File: config.mk
export PLATFORM = ihp-sg13g2
export DESIGN_NAME = multicycle_cu
export DESIGN_NICKNAME = d
export VERILOG_FILES = /design/src/rtl/multicycle_cu.sv
export SDC_FILE = /design/constraint.sdc
export NUM_CORES = 1
export LEC_CHECK = 0
export ABC_AREA = 1
export BUFFER_PORTS_ARGS = -buffer_cell sg13g2_buf_2
export CAP_MARGIN = 20
export CORE_MARGIN = 22
export CORE_UTILIZATION = 59
export CTS_BUF_LIST = sg13g2_buf_8 sg13g2_buf_16
export DETAILED_ROUTE_END_ITERATION = 6
export PLACE_DENSITY = 0.86
export SYNTH_ARGS = -nofsm -noshare
export SYNTH_HDL_FRONTEND = slang
export SYNTH_SLANG_ARGS = --single-unit
export TNS_END_PERCENT = 50
File: constraint.sdc
create_clock -name Clock -period 3.8 [get_ports Clock]
set_input_delay 0.38 -clock Clock [delete_from_list [all_inputs] [get_ports Clock]]
set_output_delay 0.38 -clock Clock [all_outputs]
set_load 0.02 [all_outputs]
File: src/rtl/multicycle_cu.sv
// multicycle_cu: multi-cycle FETCH/DECODE/EXEC/MEM/WB sequencer for the 16-bit CPU datapath
//   Clock, Reset (sync, active-high), Run (level start/stop at instruction boundary)
//   Opcode  : instruction bits [15:14], latched in FETCH on MemReady
//   MemReady: memory handshake; MemReq/MemInstr/MemRead/MemWrite drive the shared port
//   IRWrite/PCWrite pulse on the completing fetch cycle; other strobes are registered
//   Busy = not IDLE, Err = sticky memory timeout, RetireCnt = completed instructions
module multicycle_cu #(
  parameter int WAIT_MAX = 15,
  parameter int CNT_W    = 16
) (
  input  logic             Clock,
  input  logic             Reset,
  input  logic             Run,
  input  logic [1:0]       Opcode,
  input  logic             MemReady,
  output logic             MemReq,
  output logic             MemInstr,
  output logic             MemRead,
  output logic             MemWrite,
  output logic             IRWrite,
  output logic             PCWrite,
  output logic             RegDst,
  output logic             ALUSrc,
  output logic             MemToReg,
  output logic             RegWrite,
  output logic             ALUOp,
  output logic             Busy,
  output logic             Err,
  output logic [CNT_W-1:0] RetireCnt
);
  localparam int WW = $clog2(WAIT_MAX + 1);
  typedef enum logic [2:0] {IDLE, FETCH, DECODE, EXEC, MEM, WB} state_t;
  state_t state, nState;
  logic [1:0] op, nOp;
  logic [WW-1:0] waitCnt, nWait;
  logic [8:0] ctl;
  logic nErr, done, timeout;
  // strobe vector {MemReq,MemInstr,MemRead,MemWrite,RegDst,ALUSrc,MemToReg,RegWrite,ALUOp};
  // a memory state whose wait counter has hit the limit issues nothing
  function automatic logic [8:0] ctlOf(state_t s, logic [1:0] o, logic to);
    ctlOf = '0;
    if (!to)
      case (s)
        FETCH:   ctlOf = 9'b1110_00000;
        EXEC:    ctlOf = {4'b0000, 1'b0, o != 2'd0, 1'b0, 1'b0, o == 2'd0};
        MEM:     ctlOf = {1'b1, 1'b0, o == 2'd2, o == 2'd3, 1'b0, 1'b1, 1'b0, 1'b0, 1'b0};
        WB:      ctlOf = {4'b0000, o == 2'd0, o == 2'd1, o == 2'd2, 1'b1, o == 2'd0};
        default: ctlOf = '0;
      endcase
  endfunction
  always_comb begin
    nState  = state;
    nOp     = op;
    nErr    = Err;
    done    = 1'b0;
    timeout = waitCnt == WW'(WAIT_MAX);
    case (state)
      IDLE:   nState = (Run && !Err) ? FETCH : IDLE;
      FETCH: begin
        if (timeout) begin
          nState = IDLE;
          nErr   = 1'b1;
        end else if (MemReady) begin
          nState = DECODE;
          nOp    = Opcode;
        end
      end
      DECODE: nState = EXEC;
      EXEC:   nState = op[1] ? MEM : WB;
      MEM: begin
        if (timeout) begin
          nState = IDLE;
          nErr   = 1'b1;
        end else if (MemReady) begin
          done   = op == 2'd3;
          nState = WB;
        end
      end
      WB:      done = 1'b1;
      default: nState = IDLE;
    endcase
    if (done) nState = Run ? FETCH : IDLE;
    // any state change (notably entry to FETCH or MEM) restarts the wait count
    nWait = (nState != state) ? '0 : waitCnt + WW'(MemReq && !MemReady);
  end
  always_ff @(posedge Clock) begin
    if (Reset) begin
      state     <= IDLE;
      op        <= 2'd0;
      waitCnt   <= '0;
      Err       <= 1'b0;
      RetireCnt <= '0;
      ctl       <= '0;
    end else begin
      state     <= nState;
      op        <= nOp;
      waitCnt   <= nWait;
      Err       <= nErr;
      RetireCnt <= RetireCnt + CNT_W'(done);
      ctl       <= ctlOf(nState, nOp, nWait == WW'(WAIT_MAX));
    end
  end
  assign {MemReq, MemInstr, MemRead, MemWrite, RegDst, ALUSrc, MemToReg, RegWrite, ALUOp} = ctl;
  // only the fetch handshake cycle loads IR and advances PC
  assign IRWrite = MemReq && MemInstr && MemReady;
  assign PCWrite = IRWrite;
  assign Busy    = state != IDLE;
endmodule

File: ihp-sg13g2_excerpts/config.mk
# Excerpt of ihp-sg13g2/config.mk
# The design's config.mk overrides what is set with ?=.
export DONT_USE_CELLS += \
sg13g2_lgcp_1 \
sg13g2_sighold \
sg13g2_slgcp_1 \
sg13g2_dfrbp_2
export MIN_ROUTING_LAYER    ?= Metal2
export MAX_ROUTING_LAYER    ?= Metal5
File: ihp-sg13g2_excerpts/tech.lef
# Excerpt of ihp-sg13g2/lef/sg13g2_tech.lef
LAYER Metal1
  TYPE ROUTING ;
  DIRECTION HORIZONTAL ;
  PITCH 0.42 ;
  WIDTH 0.16 ;
END Metal1
LAYER Metal2
  TYPE ROUTING ;
  DIRECTION VERTICAL ;
  PITCH 0.48 ;
  WIDTH 0.20 ;
END Metal2
LAYER Metal3
  TYPE ROUTING ;
  DIRECTION HORIZONTAL ;
  PITCH 0.42 ;
  WIDTH 0.20 ;
END Metal3
LAYER Metal4
  TYPE ROUTING ;
  DIRECTION VERTICAL ;
  PITCH 0.48 ;
  WIDTH 0.20 ;
END Metal4
LAYER Metal5
  TYPE ROUTING ;
  DIRECTION HORIZONTAL ;
  PITCH 0.42 ;
  WIDTH 0.20 ;
END Metal5
# Excerpt of ihp-sg13g2/lef/sg13g2_stdcell.lef
SITE CoreSite
  CLASS CORE ;
  SIZE 0.48 BY 3.78 ;
END CoreSite
File: ihp-sg13g2_excerpts/setRC.tcl
# Excerpt of ihp-sg13g2/setRC.tcl
# Resistance in kohm and capacitance in pF, per um of wire. Final timing uses extracted values instead.
set_layer_rc -layer Metal2 -resistance 2.53519E-03 -capacitance 1.69121E-04
set_layer_rc -layer Metal3 -resistance 1.54329E-03 -capacitance 1.82832E-04
set_layer_rc -layer Metal4 -resistance 6.31424E-04 -capacitance 1.66454E-04
set_layer_rc -layer Metal5 -resistance 6.84051E-04 -capacitance 8.57431E-05
set_wire_rc -signal -resistance 2.07259E-03 -capacitance 1.73072E-04
set_wire_rc -clock -resistance 2.48603E-03 -capacitance 1.44812E-04
File: ihp-sg13g2_excerpts/cells.lib
/* Parts of the Liberty data used for synthesis and timing (excerpt, values as in the source).
   Cells: for some kinds of gate, the type with the most instances after synthesis of the first run.
   Some cells of the worst setup path after synthesis of the first run are included. Delay tables
   are given for some arcs of that path, cut to the rows and columns near its slews and loads. Other
   cells, attributes and tables are omitted. */
/* ihp-sg13g2/lib/sg13g2_stdcell_typ_1p20V_25C.lib */
library (sg13g2_stdcell_typ_1p20V_25C) {
  delay_model : table_lookup;
  capacitive_load_unit (1,pf);
  leakage_power_unit : "1pW";
  time_unit : "1ns";
  voltage_unit : "1V";
  nom_temperature : 25;
  nom_voltage : 1.2;
  operating_conditions (sg13g2_stdcell_typ_1p20V_25C) {
    process : 1;
    temperature : 25;
    voltage : 1.2;
  }
  lu_table_template (TIMING_DELAY_7x7ds1) {
    variable_1 : input_net_transition;
    variable_2 : total_output_net_capacitance;
  }
  cell (sg13g2_a21oi_1) {
    area : 9.072;
    cell_leakage_power : 114.477;
    pin (Y) {
      direction : "output";
      function : "!((A1*A2)+B1)";
    }
    pin (A1) {
      direction : "input";
      capacitance : 0.00301392;
    }
    pin (A2) {
      direction : "input";
      capacitance : 0.00304949;
    }
    pin (B1) {
      direction : "input";
      capacitance : 0.00287829;
    }
  }
  cell (sg13g2_dfrbpq_1) {
    area : 48.9888;
    cell_leakage_power : 510.516;
    pin (Q) {
      direction : "output";
      function : "IQ";
    }
    pin (CLK) {
      direction : "input";
      capacitance : 0.00276968;
    }
    pin (D) {
      direction : "input";
      capacitance : 0.00141962;
    }
    pin (RESET_B) {
      direction : "input";
      capacitance : 0.00508666;
    }
    ff (IQ,IQN) {
      clear : "RESET_B'";
      clocked_on : "CLK";
      next_state : "D";
    }
  }
  cell (sg13g2_inv_1) {
    area : 5.4432;
    cell_leakage_power : 63.0032;
    pin (Y) {
      direction : "output";
      function : "!(A)";
      timing () {
        related_pin : "A";
        timing_sense : negative_unate;
        timing_type : combinational;
        cell_fall (TIMING_DELAY_7x7ds1) {
          index_1 ("0.0186, 0.0966, 0.174");
          index_2 ("0.001, 0.0234");
          values ( \
            "0.0198838, 0.0721482", \
            "0.0396842, 0.11785", \
            "0.0504068, 0.151895" \
          );
        }
      }
    }
    pin (A) {
      direction : "input";
      capacitance : 0.00286745;
    }
  }
  cell (sg13g2_nand2_1) {
    area : 7.2576;
    cell_leakage_power : 81.2456;
    pin (Y) {
      direction : "output";
      function : "!(A*B)";
    }
    pin (A) {
      direction : "input";
      capacitance : 0.00288593;
    }
    pin (B) {
      direction : "input";
      capacitance : 0.00297812;
    }
  }
  cell (sg13g2_nand2_2) {
    area : 10.8864;
    pin (Y) {
      direction : "output";
      function : "!(A*B)";
      timing () {
        related_pin : "A";
        timing_sense : negative_unate;
        timing_type : combinational;
        cell_rise (TIMING_DELAY_7x7ds1) {
          index_1 ("0.0186, 0.0966");
          index_2 ("0.001, 0.0468");
          values ( \
            "0.0204448, 0.0866931", \
            "0.0389719, 0.129352" \
          );
        }
      }
    }
    pin (A) {
      direction : "input";
      capacitance : 0.00559162;
    }
    pin (B) {
      direction : "input";
      capacitance : 0.00571313;
    }
  }
  cell (sg13g2_nor2_1) {
    area : 7.2576;
    cell_leakage_power : 82.9235;
    pin (Y) {
      direction : "output";
      function : "!(A+B)";
    }
    pin (A) {
      direction : "input";
      capacitance : 0.00304068;
    }
    pin (B) {
      direction : "input";
      capacitance : 0.00291906;
    }
  }
  cell (sg13g2_nor3_2) {
    area : 16.3296;
    pin (Y) {
      direction : "output";
      function : "!(A+B+C)";
      timing () {
        related_pin : "A";
        timing_sense : negative_unate;
        timing_type : combinational;
        cell_rise (TIMING_DELAY_7x7ds1) {
          index_1 ("0.0186, 0.0966");
          index_2 ("0.001, 0.0468");
          values ( \
            "0.0698204, 0.274513", \
            "0.0948904, 0.301871" \
          );
        }
      }
      timing () {
        related_pin : "C";
        timing_sense : negative_unate;
        timing_type : combinational;
        cell_rise (TIMING_DELAY_7x7ds1) {
          index_1 ("0.0966, 0.174");
          index_2 ("0.001, 0.0468");
          values ( \
            "0.0695274, 0.282839", \
            "0.0837911, 0.313448" \
          );
        }
      }
    }
    pin (A) {
      direction : "input";
      capacitance : 0.00575969;
    }
    pin (B) {
      direction : "input";
      capacitance : 0.0057518;
    }
    pin (C) {
      direction : "input";
      capacitance : 0.00557185;
    }
  }
}
Use of the excerpt's cells after synthesis of the first run
{"lib_cell": "nor2_1", "count": 38, "area_um2": 275.8}
{"lib_cell": "inv_1", "count": 37, "area_um2": 201.4}
{"lib_cell": "dfrbpq_1", "count": 35, "area_um2": 1714.6}
{"lib_cell": "nand2_1", "count": 19, "area_um2": 137.9}
{"lib_cell": "a21oi_1", "count": 11, "area_um2": 99.8}
{"lib_cell": "nor3_2", "count": 4, "area_um2": 65.3}
{"lib_cell": "nand2_2", "count": 4, "area_um2": 43.5}
{"lib_cell": "types not in the excerpt (17)", "count": 57, "area_um2": 553.4}
{"lib_cell": "all cells", "count": 205, "area_um2": 3091.7}

Cell delays on the worst setup path before layout of the first run
OpenSTA, ideal clock, no wires.
{"block": "synth_path_start", "path_type": "input -> register", "port_arrival_ns": 0.3800}
{"lib_cell": "inv_1", "pins": "A to Y", "edge_in_out": "rise to fall", "in_slew_ns": 0.0000, "fanout": 4, "load_cap_pF": 0.0149, "arc_delay_ns": 0.0438}
{"lib_cell": "nor3_2", "pins": "A to Y", "edge_in_out": "fall to rise", "in_slew_ns": 0.0472, "fanout": 1, "load_cap_pF": 0.0060, "arc_delay_ns": 0.1012}
{"lib_cell": "nand2_2", "pins": "B to Y", "edge_in_out": "rise to fall", "in_slew_ns": 0.0769, "fanout": 1, "load_cap_pF": 0.0055, "arc_delay_ns": 0.0621}
{"lib_cell": "nand2_2", "pins": "A to Y", "edge_in_out": "fall to rise", "in_slew_ns": 0.0349, "fanout": 5, "load_cap_pF": 0.0147, "arc_delay_ns": 0.0456}
{"lib_cell": "nand4_1", "pins": "A to Y", "edge_in_out": "rise to fall", "in_slew_ns": 0.0528, "fanout": 3, "load_cap_pF": 0.0111, "arc_delay_ns": 0.1505}
{"lib_cell": "nor3_2", "pins": "C to Y", "edge_in_out": "fall to rise", "in_slew_ns": 0.1636, "fanout": 4, "load_cap_pF": 0.0118, "arc_delay_ns": 0.1357}
{"lib_cell": "nand4_1", "pins": "A to Y", "edge_in_out": "rise to fall", "in_slew_ns": 0.1286, "fanout": 3, "load_cap_pF": 0.0111, "arc_delay_ns": 0.1773}
{"lib_cell": "nor3_2", "pins": "C to Y", "edge_in_out": "fall to rise", "in_slew_ns": 0.1669, "fanout": 4, "load_cap_pF": 0.0118, "arc_delay_ns": 0.1365}
{"lib_cell": "nand3_1", "pins": "A to Y", "edge_in_out": "rise to fall", "in_slew_ns": 0.1291, "fanout": 3, "load_cap_pF": 0.0111, "arc_delay_ns": 0.1461}
{"lib_cell": "nor3_2", "pins": "C to Y", "edge_in_out": "fall to rise", "in_slew_ns": 0.1279, "fanout": 4, "load_cap_pF": 0.0151, "arc_delay_ns": 0.1432}
{"lib_cell": "nand2_2", "pins": "A to Y", "edge_in_out": "rise to fall", "in_slew_ns": 0.1426, "fanout": 2, "load_cap_pF": 0.0078, "arc_delay_ns": 0.0757}
{"lib_cell": "nand2b_2", "pins": "B to Y", "edge_in_out": "fall to rise", "in_slew_ns": 0.0562, "fanout": 1, "load_cap_pF": 0.0027, "arc_delay_ns": 0.0321}
{"lib_cell": "nor2b_2", "pins": "B_N to Y", "edge_in_out": "rise to rise", "in_slew_ns": 0.0272, "fanout": 1, "load_cap_pF": 0.0014, "arc_delay_ns": 0.0840}
{"block": "synth_capture", "t_arrival_ns": 1.7138, "t_required_ns": 3.6810, "setup_slack_ns": 1.9673}

==> metrics.txt, run 1 <==
top cells by area, synth=dfrbpq_1, nor2_1, nor3_1; Initial Utilization=63.1%; first-pass GRT wire length=8580 um; reg2reg start=state[0]; Cell Pwr Density=216 nW/um2; Routed WL=5160 um; CTS Buf Count=9; CP Class=primary input to flip-flop; Die ar.=13500 um2; max-fanout violation count=0; Avg Inst Size Synth=15.1 um2; switching share of power=16.4%; Setup Skew=3.13 ps; min-delay worst type=flip-flop to flip-flop; top sig layer=Metal4; max-slew violation count=0; required time of the critical path=3850 ps; Final setup viols=0; VDD IR-drop max=0.00233 V; Leakage=0.0810 uW; number of max-cap violations=0; worst-path maximum fanout=5; count leader, synth=nor2_1; hpwl dp=4120 um; RSZ-0062 raised after global routing=false; clock tree sinks=35; Comb pwr share=5.9%; die width=116 um; clock tree buffer depth=2; Syn Inst Count=205; DRC=0; status=finished clean; FF-to-FF path depth=14; largest net degree at the start of global routing=9; Routed wire per std cell=18.0 um; dpl ws=1630 ps; arrival time worst endpoint=2060 ps; top cells by count, synth=nor2_1, inv_1, dfrbpq_1; number of global-route vias before repair=1420; net switching power=138 uW; share of post-route cells with drive strength above 1=19.6%; row count=18; tap cell count=0; sequential power share=61.0%; Fmax achieved=498 MHz; clock latency at the later pin of the worst-skew pair=170 ps; Clock Tree Root=buf_8; core area=4900 um2; setup_tns=0 ps; flop-to-flop setup slack=1840 ps; DR WL Metal4=100 um; vias=1408; CP endpoint=RetireCnt[15]; # nets final=289; CTS tree=done; top cell type's share of synthesized area=55.5%; Yosys reg bits=35; H-Tree Depth=3; Final WS setup=1790 ps; Finished Core Util=79.2%; io pins=35; CP endpoint kind=flip-flop; Die Ht=116 um; DRT iter0 DRCs=61; synth-to-layout area growth=25.5%; WL Metal2=2950 um; Synth Flop Type=dfrbpq_1; DR WL Metal3=2110 um; ant diodes=0; clock power share=33.1%; routability-driven placement congestion ratio=0.492; synth warn=1; Pint=702 uW; Pwr Total=839 uW; actual slew at the worst max-slew pin=324 ps; initial antenna violation count=0; Fin. Hold Viols=0; crit share post-route=52.8%; sequential-to-total area share from yosys stat=55.5%; # hold bufs at CTS=0; number of distinct library cells after synthesis=24; Setup Buffers After CTS=0; cts repair resizes=0; Rel. slew slack=87.1%; most area-hungry cell type in the Yosys netlist=dfrbpq_1; Critical path origin=MemReady; Buffers on Ports=34; number of fill cells in the layout=226; fin crit period=2010 ps; Mapped Area=3090 um2; Pre-antenna DRT Iters=4; FF-to-FF End=RetireCnt[15]; Routed Antenna Nets=0; Total GRT Usage=5.67%; Via density=4.92; clk slew on worst S/H paths=30 ps; gr ovfl total=0; Startpoint Class=primary input
[sequential cells by signal, indices dropped and copies added (netlist names)]
signal,cells
Err,1
waitCnt,4
op,2
state,3
RetireCnt,16
ctl,9
[kinds of logic (layout without fill, tap and decap cells)]
logic type | Yosys count | in the layout | synth area share [%]
buf+inv | 41 | 88 | 7.45
xor+xnor | 2 | 2 | 0.939
compound gates | 18 | 18 | 5.58
simple gates | 108 | 108 | 30.3
flops | 35 | 35 | 55.5
other cells | 1 | 35 | 0.235
[per-layer routing]
| metal | GRT usage, % | vias up |
|---|---|---|
| Metal1 | - | 800 |
| Metal2 | 15.4 | 584 |
| Metal3 | 8.20 | 24 |
| Metal4 | 0 | 0 |
| Metal5 | 0 | - |
[metrics by stage]
stage / hold slack (ps) / cells / cell area, um2
global placement: 285 / 272 / 3640
floorplan: 300 / 239 / 3340
global route: 340 / 286 / 3880
finish: 317 / 286 / 3880
CTS: 317 / 286 / 3880
detailed placement: 298 / 272 / 3640
[worst min path at each step]
stage | from | endpoint | slack [ps] | cells after the start
after floorplan | waitCnt[1] | waitCnt[1] | 300 | 2
after global placement | Err | Err | 280 | 2
after detailed placement | Err | Err | 300 | 2
after CTS | RetireCnt[7] | RetireCnt[7] | 320 | 2
after global routing | RetireCnt[8] | RetireCnt[8] | 340 | 2
final | RetireCnt[7] | RetireCnt[7] | 320 | 2
[final cells by class]
type,count,area [um2],area share [%]
flip-flops and latches,35,1710,44.2
multi-input cells,128,1140,29.4
repair buffers,37,330,8.51
tie cells,35,254,6.55
clock buffers,9,212,5.47
inverters,37,201,5.19
clock inverters,5,27.2,0.702
[worst max-delay path, cell delays in order]
cell      delay (ps)
buf_2             70
inv_1             70
nor3_2           110
nand2_2           70
nand2_2           60
nand4_1          190
nor3_2           160
nand4_1          220
nor3_2           160
nand3_1          170
nor3_2           180
nand2_2           90
nand2b_2          40
nor2b_2           90
[power by group through the flow]
stage / Clock [uW] / Sequential (uW) / Combinational, uW
after global placement: 0 / 516 / 48.4
after detailed placement: 0 / 516 / 49.1
after floorplan: 0 / 517 / 33.0
final: 277 / 512 / 49.9
after global routing: 299 / 512 / 55.9
after CTS: 282 / 512 / 49.7
[placed cells by master, fill, tap and decap left out]
master / count
a21o_1: 1
a21oi_1: 11
a221oi_1: 1
and2_1: 2
and3_1: 1
buf_1: 3
buf_2: 34
buf_8: 9
dfrbpq_1: 35
inv_1: 42
nand2_1: 19
nand2_2: 4
nand2b_1: 1
nand2b_2: 1
nand3_1: 7
nand3b_1: 1
nand4_1: 2
nor2_1: 38
nor2_2: 3
nor2b_1: 1
nor2b_2: 1
nor3_1: 23
nor3_2: 4
o21ai_1: 5
tiehi: 35
xnor2_1: 2
No activity file was read; power rests on OpenSTA's default activity.
==> inputs of run 2 (changes only) <==
--- a/config.mk
+++ b/config.mk
@@ -8,11 +8,12 @@
 export ABC_AREA = 1
 export BUFFER_PORTS_ARGS = -buffer_cell sg13g2_buf_2
 export CAP_MARGIN = 20
+export CORE_ASPECT_RATIO = 1.4
 export CORE_MARGIN = 22
-export CORE_UTILIZATION = 59
+export CORE_UTILIZATION = 49
 export CTS_BUF_LIST = sg13g2_buf_8 sg13g2_buf_16
 export DETAILED_ROUTE_END_ITERATION = 6
-export PLACE_DENSITY = 0.86
+export PLACE_DENSITY = 0.76
 export SYNTH_ARGS = -nofsm -noshare
 export SYNTH_HDL_FRONTEND = slang
 export SYNTH_SLANG_ARGS = --single-unit
==> constraint.sdc (replaced) <==
create_clock -name Clock -period 1.77 [get_ports Clock]
set_input_delay 0.177 -clock Clock [delete_from_list [all_inputs] [get_ports Clock]]
set_output_delay 0.177 -clock Clock [all_outputs]
set_load 0.02 [all_outputs]
==> metrics.txt, run 2 (synthesized netlist as in run 1, its figures left out) <==
status=finished clean; DRC=0 (unchanged); Routed Antenna Nets=0 (unchanged); Cell Pwr Density=449 nW/um2 (+110%); row count=24 (+6); Largest Register=RetireCnt; core area=6050 um2 (+24%); largest registers=RetireCnt: 16 flops, ctl: 9 flops, waitCnt: 4 flops; Finished Core Util=66.5% (-13 points); hpwl dp=4220 um (+2.4%); Pwr Total=1810 uW (+120%); clock tree buffer depth=2 (unchanged); Pre-antenna DRT Iters=4 (unchanged); Initial Utilization=51.1% (-12 points); first-pass GRT wire length=8420 um (-1.9%); routability-driven placement congestion ratio=0.538 (+9.3%); ant diodes=0 (unchanged); share of post-route cells with drive strength above 1=20.5% (+0.88 points); tap cell count=0 (unchanged); Via density=4.85 (-1.5%); Setup Skew=2.54 ps (-0.585 ps); CTS Buf Count=9 (unchanged); CTS tree=done; # nets final=306 (+5.9%); commonest cells after routing, fill and taps aside=inv_1, nor2_1, tiehi, buf_2, dfrbpq_1; Comb pwr share=6.3% (+0.4 points); leading cell type in the layout, fill and taps excluded=inv_1; clock power share=33.0% (about the same); cells along the critical path=nor2_2, nand2_2, nor2_2, nand2_2, nand2_2, nand4_1, nor3_2, nand4_1, nor3_2, nand3_1, nor3_2, nand2_2, nand2b_2, nor2b_2; number of max-cap violations=0 (unchanged); hold_ws=194 ps (-123 ps); CP endpoint kind=flip-flop; Largest register FFs=16 (unchanged); io pins=35 (unchanged); Clock Tree Root=buf_8; net switching power=298 uW (+120%); max-slew violation count=0 (unchanged); crit share post-route=97.4%; placed cell area=3680 um2 (+1.2%); Buffers on Ports=34 (unchanged); Pint=1510 uW (+120%); actual slew at the worst max-slew pin=369 ps (+44.6 ps); Final setup viols=0 (unchanged); final instance area=4030 um2 (+3.8%); Die ar.=15300 um2 (+13%); DRT iter0 DRCs=85 (+39%); Fin. Hold Viols=0 (unchanged); synth-to-layout area growth=30.3%; max-fanout violation count=0 (unchanged); required time of the critical path=1820 ps (-2030 ps); setup_tns=0 ps (unchanged); Total GRT Usage=5.18% (-0.49 points); critical path's most frequent cell=nand2_2; die width=111 um (-4.5%); largest net degree at the start of global routing=9 (unchanged); # hold bufs at CTS=0 (unchanged); number of global-route vias before repair=1405 (-1.1%); CP Class=flip-flop to flip-flop; initial antenna violation count=0 (unchanged); arrival time worst endpoint=1780 ps (-280 ps); gr ovfl total=0 (unchanged); vias=1469 (+4.3%); Die Ht=138 um (+19%); VDD IR-drop max=0.0133 V (+470%); Routed WL=5360 um (+3.8%); min-delay worst type=primary input to flip-flop; H-Tree Depth=3 (unchanged); switching share of power=16.5% (+0.078 points); Rel. slew slack=85.3% (-1.8 points); clk slew on worst S/H paths=30 ps (about the same); fin crit period=1720 ps; Leakage=0.142 uW (+75%); worst-path maximum fanout=5 (unchanged); Fmax achieved=580 MHz; Slowest cell on crit path=dfrbpq_2; crit-path max cell delay=180 ps (-40 ps); sequential power share=60.7% (-0.3 points); clock latency at the later pin of the worst-skew pair=170 ps (about the same); Routed wire per std cell=17.7 um (-2.0%); RSZ-0062 raised after global routing=true; clock tree sinks=35 (unchanged); Startpoint Class=flip-flop
run 2: area by class of cell:
cell class	count	area, um2
tie cells	35	254
clock inverters	5	27.2
multi-input cells	128	1150
clock buffers	9	212
fillers	330	2020
inverters	37	201
repair buffers	54	461
flip-flops and latches	35	1720
run 2: final timing paths:
| path | end | cells past startpoint | slack (ps) | start |
|---|---|---|---|---|
| max | RetireCnt[15] | 14 | 50 | state[0] |
| min | op[0] | 2 | 190 | Reset |
| max reg2reg | RetireCnt[15] | 14 | 50 | state[0] |
| min reg2reg | Err | 2 | 290 | Err |
run 2: power by group through the flow:
stage          Combinational (uW)  Sequential (uW)  Clock, uW
3_5_place_dp                  108             1110          0
2_1_floorplan                70.8             1110          0
3_3_place_gp                  107             1110          0
4_1_cts                       108             1100        616
5_1_grt                       130             1100        645
6_report                      114             1100        597
run 2: metal layers:
layer,GRT usage (%),vias up,wire length (um)
Metal1,-,832,-
Metal2,14.4,603,3170
Metal4,0,0,115
Metal3,7.17,34,2070
Metal5,0,-,0
run 2: timing repair:
action	4_1_cts	5_1_grt
setup endpoints to repair	0	11
setup buffers	0	12
gates resized for setup	0	5
run 2: per-stage QoR:
stage | setup WS [ps] | cells
2_1_floorplan | 87.3 | 239
3_3_place_gp | 105 | 277
3_5_place_dp | 14.2 | 277
4_1_cts | 34.9 | 291
5_1_grt | -100 | 303
6_report | 45.6 | 303
run 2: worst max-delay path: cells and delay by family, from the launching register on:
| family | cells | cell delay, ps |
|---|---|---|
| DFF | 1 | 180 |
| and+or+nand+nor | 14 | 1410 |
==> inputs of run 3 (changes only) <==
--- a/config.mk
+++ b/config.mk
@@ -8,12 +8,10 @@
 export ABC_AREA = 1
 export BUFFER_PORTS_ARGS = -buffer_cell sg13g2_buf_2
 export CAP_MARGIN = 20
-export CORE_ASPECT_RATIO = 1.4
-export CORE_MARGIN = 22
-export CORE_UTILIZATION = 49
+export CORE_UTILIZATION = 59
 export CTS_BUF_LIST = sg13g2_buf_8 sg13g2_buf_16
 export DETAILED_ROUTE_END_ITERATION = 6
-export PLACE_DENSITY = 0.76
+export PLACE_DENSITY = 0.9
 export SYNTH_ARGS = -nofsm -noshare
 export SYNTH_HDL_FRONTEND = slang
 export SYNTH_SLANG_ARGS = --single-unit
==> constraint.sdc (replaced) <==
create_clock -name Clock -period 2.2 [get_ports Clock]
set_input_delay 0.22 -clock Clock [delete_from_list [all_inputs] [get_ports Clock]]
set_output_delay 0.22 -clock Clock [all_outputs]
set_load 0.02 [all_outputs]
==> metrics.txt, run 3 (synthesized netlist as in run 1, its figures left out) <==
clk slew on worst S/H paths=30 ps (about the same); crit share post-route=89.5% (-7.9 points); RSZ-0062 raised after global routing=false; Leakage=0.0838 uW (-41%); hpwl dp=3810 um (-9.7%); Final WS setup=230 ps (+184 ps); number of fill cells in the layout=221 (-33%); Routed Antenna Nets=0 (unchanged); min-delay worst type=primary input to flip-flop; clock power share=33.1% (about the same); Finished Core Util=79.2% (+13 points); sequential power share=60.9% (+0.2 points); CTS Buf Count=9 (unchanged); Routed wire per std cell=17.2 um (-2.9%); Startpoint Class=flip-flop; Die Ht=107 um (-22%); DRT iter0 DRCs=62 (-27%); setup_tns=0 ps (unchanged); fin crit period=1970 ps (+246 ps); Fmax achieved=508 MHz (-12%); Largest Register=RetireCnt; Buffers on Ports=34 (unchanged); row count=18 (-25%); Die ar.=11500 um2 (-25%); worst-path maximum fanout=5 (unchanged); share of post-route cells with drive strength above 1=19.6% (-0.88 points); vias=1424 (-3.1%); Routed WL=4910 um (-8.4%); Setup Buffers After CTS=0 (unchanged); actual slew at the worst max-slew pin=319 ps (-50.0 ps); # hold bufs at CTS=0 (unchanged); final instance area=3880 um2 (-3.7%); CP Class=flip-flop to flip-flop; required time of the critical path=2250 ps (+430 ps); initial antenna violation count=0 (unchanged); clock tree buffer depth=2 (unchanged); Setup Skew=3.24 ps (+0.693 ps); number of global-route vias before repair=1379 (-1.9%); core area=4900 um2 (-19%); Pre-antenna DRT Iters=4 (unchanged); Total GRT Usage=6.53% (+1.4 points); commonest cells after routing, fill and taps aside=inv_1, nor2_1, dfrbpq_1, tiehi, buf_2; arrival time worst endpoint=2020 ps (+240 ps); # nets final=289 (-5.6%); Final setup viols=0 (unchanged); cts repair resizes=0 (unchanged); first-pass GRT wire length=7990 um (-5.0%); net switching power=238 uW (-20%); clock latency at the later pin of the worst-skew pair=170 ps (about the same); H-Tree Depth=3 (unchanged); leading cell type in the layout, fill and taps excluded=inv_1; placed cell area=3640 um2 (-1.2%); io pins=35 (unchanged); die width=107 um (-3.4%); Non-Filler Instances=286 (-5.6%); Clock Tree Root=buf_8; FF-to-FF path depth=14 (unchanged); Rel. slew slack=87.3% (+2.0 points); Pint=1210 uW (-20%); Largest register FFs=16 (unchanged); ant diodes=0 (unchanged); synth-to-layout area growth=25.5%; max-slew violation count=0 (unchanged); clock tree sinks=35 (unchanged); number of max-cap violations=0 (unchanged); Comb pwr share=6.0% (-0.3 points); gr ovfl total=0 (unchanged); DRC=0 (unchanged); largest net degree at the start of global routing=9 (unchanged); Via density=4.98 (+2.7%); largest registers=RetireCnt: 16 flops, ctl: 9 flops, waitCnt: 4 flops; Fin. Hold Viols=0 (unchanged); Cell Pwr Density=374 nW/um2 (-17%); Initial Utilization=63.1% (+12 points); CP endpoint kind=flip-flop; switching share of power=16.4% (-0.042 points); tap cell count=0 (unchanged); status=finished clean; dpl ws=185 ps (+171 ps); Placed Instances=272 (-1.8%); hold path depth=2 (unchanged); routability-driven placement congestion ratio=0.482 (-11%); flop-to-flop setup slack=230 ps (+180 ps); VDD IR-drop max=0.00306 V (-77%); max-fanout violation count=0 (unchanged); CTS tree=done
[run 3: per-stage QoR]
step / total power (uW) / hold slack (ps)
final: 1450 / 243
after global routing: 1500 / 244
after CTS: 1460 / 234
after detailed placement: 974 / 307
after global placement: 973 / 288
after floorplan: 951 / 282
[run 3: path summary, 6_finish.rpt]
kind,startpoint,endpoint
setup / recovery,state[0],RetireCnt[15]
setup reg to reg,state[0],RetireCnt[15]
hold / removal,Reset,RetireCnt[1]
hold reg to reg,Err,Err
[run 3: routing by layer]
metal	GRT usage (%)	part of all wire (%)	routed length, um
Metal2	18.3	57	2810
Metal3	9.02	41	1990
Metal4	0	2.2	106
Metal5	0	0	0
[run 3: final cells by class]
class,count,area (um2),share of cell area [%]
flip-flops and latches,35,1710,44.2
multi-input cells,128,1140,29.4
repair buffers,37,330,8.51
tie cells,35,254,6.55
clock buffers,9,212,5.47
inverters,37,201,5.19
clock inverters,5,27.2,0.702
[run 3: power by group through the flow]
stage	sequential, uW	combinational (uW)	clock (uW)
after CTS	883	85.4	489
after global placement	890	82.8	0
after global routing	884	97.5	519
after detailed placement	891	83.7	0
final	884	86.4	480
after floorplan	894	57.0	0
[run 3: worst max-delay path: stages (launching register included)]
cell and delay, ps:
dfrbpq_1 210, nor2_2 80, nand2_2 90, nor2_2 80, nand2_2 60, nand2_2 60, nand4_1 170, nor3_2 170
nand4_1 220, nor3_2 160, nand3_1 160, nor3_2 180, nand2_2 90, nand2b_2 40, nor2b_2 90
